[src/rtl/hazard_ctrl.sv]
// rtl/hazard_ctrl.sv - pipeline latch enable/flush sequencing with halt and stall counter
module hazard_ctrl #(
    parameter int CNT_W = 32
) (
    input  logic             CLK,
    input  logic             nRST,
    input  logic             ihit,
    input  logic             mem_req,
    input  logic             dhit,
    input  logic             redirect,
    input  logic             ex_memread,
    input  logic [4:0]       ex_rd,
    input  logic [4:0]       id_rs1,
    input  logic [4:0]       id_rs2,
    input  logic             wb_halt,
    output logic             pc_en,
    output logic             ifid_en,
    output logic             ifid_flush,
    output logic             idex_en,
    output logic             idex_flush,
    output logic             exmem_en,
    output logic             exmem_flush,
    output logic             memwb_en,
    output logic             memwb_flush,
    output logic             halt,
    output logic [CNT_W-1:0] stall_cnt
);

    typedef enum logic [1:0] {SETTLE, RUN, HALTED} state_t;

    state_t state;
    logic   dstall;
    logic   luse;

    assign dstall = mem_req & ~dhit;
    assign luse   = ex_memread & (ex_rd != 5'd0) & ((ex_rd == id_rs1) | (ex_rd == id_rs2));

    always_comb begin
        pc_en       = 1'b0;
        ifid_en     = 1'b0;
        ifid_flush  = 1'b0;
        idex_en     = 1'b0;
        idex_flush  = 1'b0;
        exmem_en    = 1'b0;
        exmem_flush = 1'b0;
        memwb_en    = 1'b0;
        memwb_flush = 1'b0;
        case (state)
            SETTLE: begin
                ifid_flush  = 1'b1;
                idex_flush  = 1'b1;
                exmem_flush = 1'b1;
                memwb_flush = 1'b1;
            end
            RUN: begin
                // A halting instruction in WB freezes everything; otherwise a pending dcache miss
                // holds EX/MEM so a redirect sitting there is replayed once dhit arrives.
                if (wb_halt) begin
                end else if (dstall) begin
                    memwb_flush = 1'b1;
                end else if (redirect) begin
                    exmem_en   = 1'b1;
                    memwb_en   = 1'b1;
                    pc_en      = 1'b1;
                    ifid_flush = 1'b1;
                    idex_flush = 1'b1;
                end else if (luse) begin
                    exmem_en   = 1'b1;
                    memwb_en   = 1'b1;
                    idex_flush = 1'b1;
                end else if (!ihit) begin
                    exmem_en   = 1'b1;
                    memwb_en   = 1'b1;
                    idex_en    = 1'b1;
                    ifid_flush = 1'b1;
                end else begin
                    pc_en    = 1'b1;
                    ifid_en  = 1'b1;
                    idex_en  = 1'b1;
                    exmem_en = 1'b1;
                    memwb_en = 1'b1;
                end
            end
            default: begin
            end
        endcase
    end

    always_ff @(posedge CLK or negedge nRST) begin
        if (!nRST) begin
            state     <= SETTLE;
            halt      <= 1'b0;
            stall_cnt <= '0;
        end else begin
            case (state)
                SETTLE: state <= RUN;
                RUN: begin
                    if (wb_halt) begin
                        state <= HALTED;
                        halt  <= 1'b1;
                    end else if (dstall && (stall_cnt != {CNT_W{1'b1}})) begin
                        stall_cnt <= stall_cnt + {{(CNT_W-1){1'b0}}, 1'b1};
                    end
                end
                HALTED: state <= HALTED;
                default: state <= SETTLE;
            endcase
        end
    end

endmodule

[config.mk]
export PLATFORM = ihp-sg13g2
export DESIGN_NAME = hazard_ctrl
export DESIGN_NICKNAME = d
export VERILOG_FILES = /design/src/rtl/hazard_ctrl.sv
export SDC_FILE = /design/constraint.sdc
export NUM_CORES = 1
export LEC_CHECK = 0
export BUFFER_PORTS_ARGS = -buffer_cell sg13g2_buf_2
export CAP_MARGIN = 10
export CORE_ASPECT_RATIO = 0.7
export CORE_MARGIN = 20
export CORE_UTILIZATION = 30
export CTS_CLUSTER_DIAMETER = 120
export DETAILED_ROUTE_END_ITERATION = 10
export GPL_TIMING_DRIVEN = 0
export SYNTH_ARGS = -nofsm -noshare
export SYNTH_HDL_FRONTEND = slang
export SYNTH_SLANG_ARGS = --single-unit
[constraint.sdc]
create_clock -name CLK -period 1.4 [get_ports CLK]
set_input_delay 0.35 -clock CLK [delete_from_list [all_inputs] [get_ports CLK]]
set_output_delay 0.35 -clock CLK [all_outputs]
set_load 0.05 [all_outputs]
==> results of run 1 <==
==> Yosys cell counts (all sizes together) <==
library cell,count
xor2,13
a21o,2
nor3,5
nand2b,3
nor4,5
nor2b,3
buf,6
nor2,12
a21oi,8
nand2,8
or4,2
a22oi,3
inv,9
nand3,20
o21ai,4
and4,5
nand4,12
and3,5
or3,1
xnor2,20
nand3b,1
and2,6
mux2,2
dfrbpq,35
or2,1
==> per-stage QoR <==
stage	instance area (um^2)	hold slack [ns]	cells	utilization [%]	setup TNS, ns
floorplan	3460	0.261	191	-	-0.0754
global placement	4040	0.275	255	38.2	-1.45
detailed placement	4100	0.278	263	38.7	-3.83
CTS	4700	0.283	296	44.4	-0.409
global route	4970	0.293	314	47.0	-0.980
finish	4970	0.280	314	47.0	-0.489
==> registers in the layout, indices dropped and copies added (netlist names) <==
name / flops
stall_cnt: 32
state: 2
halt: 1
==> power by group <==
group          switching, W  internal (W)
Combinational      0.000432      0.000308
Sequential        0.0000325       0.00144
Clock              0.000245      0.000262
Total              0.000710       0.00201
==> logic make-up (layout without fill, tap and decap cells) <==
kind of cell / count (synthesis) / count (layout) / share of synthesized area [%]
compound gates: 17 / 17 / 4.89
xor+xnor: 33 / 33 / 14.0
buf+inv: 15 / 138 / 3.72
flops: 35 / 35 / 50.3
mux: 2 / 2 / 1.06
simple gates: 89 / 89 / 26.0
==> per-layer routing <==
metal,global-route usage [%],vias to the layer above
Metal3,8.12,37
Metal1,-,943
Metal2,13.7,854
Metal4,0,0
Metal5,0,-
==> cells in the final DEF, fill, tap and decap left out <==
| cell type | instances |
|---|---|
| buf_2 | 57 |
| buf_1 | 36 |
| nand3_1 | 20 |
| xnor2_1 | 20 |
| dfrbpq_2 | 18 |
| dfrbpq_1 | 17 |
| buf_8 | 14 |
| inv_1 | 13 |
| xor2_1 | 13 |
| nand4_1 | 12 |
| buf_4 | 12 |
| nor2_1 | 9 |
| nand2_1 | 8 |
| a21oi_1 | 7 |
| and2_1 | 6 |
| and4_1 | 5 |
| and3_1 | 5 |
| buf_16 | 5 |
| o21ai_1 | 4 |
| nor4_2 | 4 |
| nand2b_1 | 3 |
| nor3_2 | 3 |
| a22oi_1 | 3 |
| nor2_2 | 3 |
| nor2b_1 | 3 |
| or4_1 | 2 |
| mux2_1 | 2 |
| nor3_1 | 2 |
| or3_2 | 1 |
| inv_4 | 1 |
| a21o_2 | 1 |
| a21oi_2 | 1 |
| or2_1 | 1 |
| nor4_1 | 1 |
| nand3b_1 | 1 |
| a21o_1 | 1 |
==> worst max-delay path by stage <==
stage	from	cells past startpoint	endpoint	slack, ns
4_1_cts	ex_rd[0]	7	ifid_en	-0.10
2_1_floorplan	ex_rd[0]	4	ifid_en	-0.05
5_1_grt	id_rs2[0]	8	ifid_en	-0.20
6_report	id_rs2[0]	8	ifid_en	-0.12
3_5_place_dp	ex_rd[4]	7	idex_flush	-0.29
3_3_place_gp	ex_rd[4]	7	idex_flush	-0.31
==> final cells by class <==
type,count,area (um^2),area share (%)
timing repair buffer,107,1260,25.4
clock buffer,11,145,2.92
buffer,6,103,2.08
sequential,35,1750,35.1
inverter,9,54.4,1.09
multi-input combinational,141,1630,32.8
clock inverter,5,27.2,0.547
==> timing repair <==
action,CTS,global route
setup endpoints to repair,25,30
pin swaps,19,22
resized for setup,35,17
setup buffers,18,18
hold buffers,0,0
==> impl_metrics.env, run 1 <==
export IMPL_status="finished with violations"
export IMPL_violations="negative setup slack"
export IMPL_ant_nets=0
export IMPL_worstHoldPathType="reg2reg"
export IMPL_maxCapViolCount=0
export IMPL_cts_root_buffer="buf_4"
export IMPL_cpPeakStageDelay_ns=0.14
export IMPL_hp_start="halt"
export IMPL_hold_end="halt"
export IMPL_synth_area_per_cell_um2=17.9
export IMPL_first_iter_violations=115
export IMPL_cp_arrival_ns=1.17
export IMPL_syn_to_final_growth_pct=45.7
export IMPL_powerDensity_nw_per_um2=547
export IMPL_grt_pass1_vias=1832
export IMPL_design_die_area_um2=21600
export IMPL_power_w=0.00272
export IMPL_clock_latency_ns=0.23
export IMPL_wl_metal4_um=178
export IMPL_rows=22
export IMPL_die_w_um=167
export IMPL_period_share_pct=108
export IMPL_routed_via_density=5.84
export IMPL_io_pins=65
export IMPL_final_setup_worst_slack_ns=-0.117
export IMPL_overflow=0
export IMPL_initial_core_util_pct=32.2
export IMPL_maxSlewViolCount=0
export IMPL_clockBufferDepth=2
export IMPL_rsz0062_at_grt="true"
export IMPL_netlist_area_um2=3410
export IMPL_r2r_start="stall_cnt[8]"
export IMPL_timing_rr_end="stall_cnt[30]"
export IMPL_reg2reg_depth=7
export IMPL_path_cells="buf_2, xor2_1, nor3_2, a22oi_1, o21ai_1, buf_2, nor3_2, buf_8"
export IMPL_slew_headroom_pct=89.2
export IMPL_yosysTopAreaCellShare_pct=50.3
export IMPL_path_delay_family="buffers and inverters"
export IMPL_ys_warnings_count=1
export IMPL_synth_top_cell_by_area="dfrbpq_1"
export IMPL_grt_pass1_wl_mm=12.3
export IMPL_die_h_um=129
export IMPL_taps=0
export IMPL_ys_seq_elements=35
export IMPL_syn_inst=191
export IMPL_num_vias=1834
export IMPL_diodes=0
export IMPL_dpl_hpwl_mm=6.05
export IMPL_fill_cells=626
export IMPL_drive_gt1_share_pct=38.2
export IMPL_drv_fanout=0
export IMPL_gp_congestion=0.494
export IMPL_dp_slack_ns=-0.288
export IMPL_metal3_length_mm=3.56
export IMPL_hold_depth=1
export IMPL_yosysUniqueCellTypes=28
export IMPL_cts_sinks=35
export IMPL_finalCriticalPeriod_ns=1.52
export IMPL_start_kind="input pin"
export IMPL_r2r_slack_ns=0.05
export IMPL_path_max_fanout=3
export IMPL_grtUsageTotal_pct=5.26
export IMPL_ys_seq_area_share_pct=50.3
export IMPL_synth_nets=214
export IMPL_cpMaxStageDelayCell="a22oi_1"
export IMPL_synthTopCellsByArea="dfrbpq_1, xnor2_1, xor2_1, nand3_1, nand4_1"
export IMPL_tightestPinTransition_ns=0.271
export IMPL_fmax_mhz=659
export IMPL_routedWlPerCell_um=27.5
export IMPL_post_route_drc_count=0
export IMPL_finalSetupViolations=5
export IMPL_totalWireLength_mm=8.64
export IMPL_layout_nets=332
export IMPL_hold_viol_final=0
export IMPL_portBuffers=64
export IMPL_antenna_found_initial=0
export IMPL_dr_max_layer_used="Metal4"
export IMPL_htree_num_levels=3
export IMPL_crit_required_ns=1.05
export IMPL_grt_max_degree=9
export IMPL_metal2Wirelength_mm=4.90
export IMPL_fin_skew_ns=0.00605
export IMPL_p_leak_nw=387
export IMPL_endpoint_kind="output port"
export IMPL_crit_buf_inv=3
export IMPL_core_um2=10600
export IMPL_cts_tree="built"
export IMPL_clkTransAtPathRegs_ns=0.04
export IMPL_cts_made_buffers=9
export IMPL_max_vdd_ir_drop_uv=7360
export IMPL_crit_type="in2out"
export IMPL_dr_pass1_iters=4
Note: power is estimated with default switching activity, not from simulation.
==> inputs of run 2 (changes only) <==
--- a/config.mk
+++ b/config.mk
@@ -10,6 +10,7 @@
 export CORE_ASPECT_RATIO = 0.7
 export CORE_MARGIN = 20
 export CORE_UTILIZATION = 30
+export CTS_BUF_LIST = sg13g2_buf_8
 export CTS_CLUSTER_DIAMETER = 120
 export DETAILED_ROUTE_END_ITERATION = 10
 export GPL_TIMING_DRIVEN = 0
==> run 2 against run 1 <==
  * The run still ends with negative setup slack unresolved
  * Highest routed layer unchanged
  * Critical endpoint unchanged
  * Combinational power fell by 6.6%
  * Clock power is 52% higher
  * Die area is the same
  * Non-clock buffer count decreased by 2
  * Setup slack got worse by 0.039 ns
==> impl_metrics.env, run 2 (synthesis gave the netlist of run 1 again) <==
export IMPL_crit_buf_inv=3
export IMPL_totalWireLength_mm=8.73
export IMPL_taps=0
export IMPL_crit_type="in2out"
export IMPL_cp_arrival_ns=1.21
export IMPL_slew_headroom_pct=88.1
export IMPL_core_um2=10600
export IMPL_fin_cells=312
export IMPL_setup_tns_ns=-0.605
export IMPL_clock_latency_ns=0.17
export IMPL_powerDensity_nw_per_um2=591
export IMPL_timing_rr_end="stall_cnt[21]"
export IMPL_power_w=0.00296
export IMPL_grt_pass1_wl_mm=12.3
export IMPL_top_register="stall_cnt"
export IMPL_cts_tree="built"
export IMPL_postLayoutCellArea_um2=5000
export IMPL_internal_power_w=0.00221
export IMPL_cts_made_buffers=9
export IMPL_place_inst=263
export IMPL_grt_pass1_vias=1825
export IMPL_seq_power_share_pct=50.5
export IMPL_cpMaxStageDelayCell="or4_1"
export IMPL_reg2reg_depth=8
export IMPL_htree_num_levels=3
export IMPL_top_regs="stall_cnt: 32 flops, state: 2 flops, halt: 1 flops"
export IMPL_tightestPinTransition_ns=0.300
export IMPL_post_route_drc_count=0
export IMPL_rows=22
export IMPL_maxSlewViolCount=0
export IMPL_fmax_mhz=643
export IMPL_die_w_um=167
export IMPL_path_delay_family="simple AND/OR/NAND/NOR gates"
export IMPL_cts_root_buffer="buf_8"
export IMPL_final_cell_mix="buf_2, buf_1, buf_8, nand3_1, xnor2_1"
export IMPL_layout_nets=330
export IMPL_drive_gt1_share_pct=37.8
export IMPL_die_h_um=129
export IMPL_largest_reg_flops=32
export IMPL_violations="negative setup slack"
export IMPL_period_share_pct=111
export IMPL_drv_fanout=0
export IMPL_fin_util_pct=47.3
export IMPL_path_max_fanout=3
export IMPL_ant_nets=0
export IMPL_grtUsageTotal_pct=5.27
export IMPL_design_die_area_um2=21600
export IMPL_cpPeakStageDelay_ns=0.22
export IMPL_dpl_instance_area_um2=4100
export IMPL_routedWlPerCell_um=28.0
export IMPL_diodes=0
export IMPL_hold_depth=1
export IMPL_fin_skew_ns=0.00374
export IMPL_gp_congestion=0.494
export IMPL_num_vias=1834
export IMPL_dpl_hpwl_mm=6.05
export IMPL_max_vdd_ir_drop_uv=7270
export IMPL_p_sw_w=0.000741
export IMPL_pwr_share_clk_pct=26.2
export IMPL_path_cells="buf_8, or4_1, o21ai_1, o21ai_1, buf_2, nor3_2, buf_8"
export IMPL_hp_start="halt"
export IMPL_worstHoldPathType="reg2reg"
export IMPL_cp_depth=7
export IMPL_start_kind="input pin"
export IMPL_finalCriticalPeriod_ns=1.56
export IMPL_overflow=0
export IMPL_cts_sinks=35
export IMPL_maxCapViolCount=0
export IMPL_fill_cells=629
export IMPL_crit_required_ns=1.05
export IMPL_clkTransAtPathRegs_ns=0.03
export IMPL_r2r_slack_ns=0.02
export IMPL_dr_pass1_iters=4
export IMPL_status="finished with violations"
export IMPL_antenna_found_initial=0
export IMPL_routed_via_density=5.88
export IMPL_endpoint_kind="output port"
export IMPL_switching_share_pct=25.1
export IMPL_initial_core_util_pct=32.2
export IMPL_share_comb_of_total_power_pct=23.4
export IMPL_crit_path_start="ex_rd[1]"
export IMPL_portBuffers=64
export IMPL_grt_max_degree=9
export IMPL_hold_end="halt"
export IMPL_r2r_start="stall_cnt[8]"
export IMPL_finalSetupViolations=5
export IMPL_syn_to_final_growth_pct=46.6
export IMPL_hold_viol_final=0
export IMPL_final_setup_worst_slack_ns=-0.156
export IMPL_p_leak_nw=385
export IMPL_io_pins=65
export IMPL_first_iter_violations=95
export IMPL_layout_commonest_cell="buf_2"
export IMPL_clockBufferDepth=2
export IMPL_rsz0062_at_grt="true"
-- run 2: changes by cell type in the layout (fill, tap and decap cells not counted) --
cell   delta
inv_1     +2
buf_8     +7
buf_4     -9
buf_1     -2
-- run 2: worst max-delay path by stage --
stage	slack, ns	end
4_1_cts	-0.11	ifid_en
2_1_floorplan	-0.05	ifid_en
6_report	-0.16	ifid_en
3_3_place_gp	-0.31	idex_flush
3_5_place_dp	-0.29	idex_flush
5_1_grt	-0.21	ifid_en
-- run 2: power groups by stage --
stage	Sequential (W)	Combinational, W	Clock [W]
after CTS	0.00150	0.000653	0.000794
after global routing	0.00150	0.000732	0.000836
after global placement	0.00150	0.000535	0
after floorplan	0.00156	0.000300	0
after detailed placement	0.00151	0.000544	0
final	0.00149	0.000691	0.000774
-- run 2: worst register-to-register path, stage delays in order, from the launching register on --
cell and delay [ns]:
dfrbpq_2 0.20, nand3_1 0.11, nor4_2 0.20, buf_1 0.12, and4_1 0.18, buf_8 0.10, buf_1 0.10, nand4_1 0.14
xnor2_1 0.12
-- run 2: through the flow --
step | worst slack [ns] | hold WS [ns]
2_1_floorplan | -0.0548 | 0.261
3_3_place_gp | -0.305 | 0.275
3_5_place_dp | -0.288 | 0.278
4_1_cts | -0.106 | 0.281
5_1_grt | -0.210 | 0.292
6_report | -0.156 | 0.276
-- run 2: timing repair --
item | 4_1_cts | 5_1_grt
endpoints found under the setup margin | 24 | 31
endpoints found under the hold margin | 0 | 0
hold buffers | 0 | 0
resized for setup | 28 | 22
pin swaps | 10 | 29
setup buffers | 12 | 21
-- run 2: layer usage --
layer	routed length, um	vias to the layer above	part of all wire, %	global-route usage (%)
Metal4	191	0	2.2	0
Metal1	-	948	-	-
Metal5	0	-	0	0
Metal2	4890	853	56	13.7
Metal3	3640	33	42	8.17
-- run 2: area by class of cell --
class,count,area [um^2],area share [%]
Multi-Input combinational cell,141,1630,32.6
Clock buffer,9,212,4.24
Sequential cell,35,1750,34.9
Inverter,9,54.4,1.09
Buffer,6,103,2.07
Clock inverter,7,38.1,0.762
Timing Repair Buffer,105,1210,24.3
==> inputs of run 3 (changes only) <==
==> constraint.sdc (replaced) <==
create_clock -name CLK -period 1.4 [get_ports CLK]
set_input_delay 0.28 -clock CLK [delete_from_list [all_inputs] [get_ports CLK]]
set_output_delay 0.28 -clock CLK [all_outputs]
set_load 0.05 [all_outputs]
==> run 3 against run 2 <==
  * Clock skew shrank 0.00052 ns
  * Clock power shrank 1%
  * Sequential share of layout area is essentially flat
  * The flow still finishes with violations (negative setup slack)
  * Setup slack gained 0.080 ns
  * Critical endpoint unchanged
  * Largest power group unchanged
  * Largest cell class unchanged
  * Non-clock buffer count shrank 7
==> impl_metrics.env, run 3 (synthesis gave the netlist of run 1 again) <==
export IMPL_crit_type="in2out"
export IMPL_design_die_area_um2=21600
export IMPL_grt_pass1_wl_mm=11.6
export IMPL_start_kind="input pin"
export IMPL_htree_num_levels=3
export IMPL_layout_commonest_cell="buf_2"
export IMPL_r2r_slack_ns=0.02
export IMPL_slew_headroom_pct=89.2
export IMPL_cts_made_buffers=9
export IMPL_clkTransAtPathRegs_ns=0.02
export IMPL_taps=0
export IMPL_p_leak_nw=384
export IMPL_maxCapViolCount=0
export IMPL_ant_nets=0
export IMPL_antenna_found_initial=0
export IMPL_totalWireLength_mm=8.43
export IMPL_cts_tree="built"
export IMPL_die_h_um=129
export IMPL_routed_via_density=5.82
export IMPL_final_setup_worst_slack_ns=-0.0756
export IMPL_crit_required_ns=1.12
export IMPL_clock_latency_ns=0.17
export IMPL_syn_to_final_growth_pct=45.8
export IMPL_hold_buffers=0
export IMPL_drive_gt1_share_pct=36.4
export IMPL_dpl_instance_area_um2=4080
export IMPL_finalCriticalPeriod_ns=1.48
export IMPL_fmax_mhz=678
export IMPL_top_regs="stall_cnt: 32 flops, state: 2 flops, halt: 1 flops"
export IMPL_portBuffers=64
export IMPL_cts_root_buffer="buf_8"
export IMPL_maxSlewViolCount=0
export IMPL_worstHoldPathType="reg2reg"
export IMPL_dr_max_layer_used="Metal4"
export IMPL_cts_sinks=35
export IMPL_wl_metal4_um=245
export IMPL_cpMaxStageDelayCell="or4_1"
export IMPL_power_w=0.00299
export IMPL_dpl_hpwl_mm=5.93
export IMPL_layout_nets=323
export IMPL_cpPeakStageDelay_ns=0.21
export IMPL_diodes=0
export IMPL_post_route_drc_count=0
export IMPL_io_pins=65
export IMPL_first_iter_violations=62
export IMPL_overflow=0
export IMPL_finalSetupViolations=2
export IMPL_grt_max_degree=9
export IMPL_gp_congestion=0.489
export IMPL_top_register="stall_cnt"
export IMPL_dr_pass1_iters=4
export IMPL_path_max_fanout=3
export IMPL_initial_core_util_pct=32.2
export IMPL_die_w_um=167
export IMPL_powerDensity_nw_per_um2=601
export IMPL_cp_arrival_ns=1.20
export IMPL_clockBufferDepth=2
export IMPL_fin_skew_ns=0.00322
export IMPL_dp_slack_ns=-0.202
export IMPL_violations="negative setup slack"
export IMPL_rows=22
export IMPL_metal2Wirelength_mm=4.56
export IMPL_tightestPinTransition_ns=0.270
export IMPL_largest_reg_flops=32
export IMPL_hold_viol_final=0
export IMPL_max_vdd_ir_drop_uv=7510
export IMPL_drv_fanout=0
export IMPL_endpoint_kind="output port"
export IMPL_metal3_length_mm=3.62
export IMPL_core_um2=10600
export IMPL_period_share_pct=105
export IMPL_postLayoutCellArea_um2=4970
export IMPL_status="finished with violations"
export IMPL_rsz0062_at_grt="true"
export IMPL_final_cell_mix="buf_2, buf_1, buf_8, dfrbpq_1"
export IMPL_path_cells="buf_8, or4_1, o21ai_1, o21ai_1, buf_2, nor3_2, buf_8"
export IMPL_num_vias=1774
export IMPL_routedWlPerCell_um=27.6
export IMPL_grt_pass1_vias=1795
export IMPL_grtUsageTotal_pct=4.93
## run 3: cell count changes in the layout (fill, tap and decap cells not counted)
cell and change:
a21o_2 -1, buf_4 -1, buf_2 -2, inv_2 +1, dfrbpq_2 -5, or3_2 -1, buf_8 +3, inv_4 -1
a21o_1 +1, or3_1 +1, buf_1 -7, dfrbpq_1 +5
## run 3: per-layer routing
metal | vias up | global-route usage, %
Metal3 | 30 | 8.35
Metal5 | - | 0
Metal1 | 929 | -
Metal4 | 0 | 0
Metal2 | 815 | 11.9
## run 3: layout make-up
cell class	count	area, um^2
fillers	642	5600
flip-flops and latches	35	1740
multi-input cells	141	1630
repair buffers	98	1190
clock buffers	9	212
plain buffers	6	116
inverters	9	50.8
clock inverters	7	38.1
## run 3: timing repair
action / in CTS / in global routing
resized for setup: 17 / 34
gates cloned: 0 / 0
setup endpoints to repair: 23 / 31
pin swaps: 10 / 28
setup buffers: 15 / 11
## run 3: through the flow
stage | util [%] | hold slack [ns] | cells | TNS, ns
finish | 47.0 | 0.286 | 305 | -0.101
global route | 47.0 | 0.297 | 305 | -0.513
CTS | 42.8 | 0.268 | 294 | -0.0281
detailed placement | 38.5 | 0.276 | 263 | -2.76
global placement | 38.0 | 0.276 | 255 | -0.661
floorplan | - | 0.261 | 191 | -0.0502
## run 3: power breakdown
part | switching, W | internal, W
Combinational | 0.000417 | 0.000306
Clock | 0.000280 | 0.000486
Sequential | 0.0000525 | 0.00145
Total | 0.000750 | 0.00224
## run 3: worst paths after layout
kind | cells past startpoint | from | end
max in group asynchronous | 4 | nRST | stall_cnt[5]
min in group asynchronous | 2 | nRST | stall_cnt[19]
hold / removal | 1 | stall_cnt[4] | stall_cnt[4]
setup reg to reg | 8 | state[1] | stall_cnt[30]
setup / recovery | 7 | ex_rd[3] | ifid_en
hold reg to reg | 1 | stall_cnt[4] | stall_cnt[4]
## run 3: worst max-delay path, delay by kind of cell
kind | cells | cell delay, ns
AO/OA/AOI/OAI | 2 | 0.28
AND/OR/NAND/NOR | 2 | 0.35
buffers and inverters | 3 | 0.29
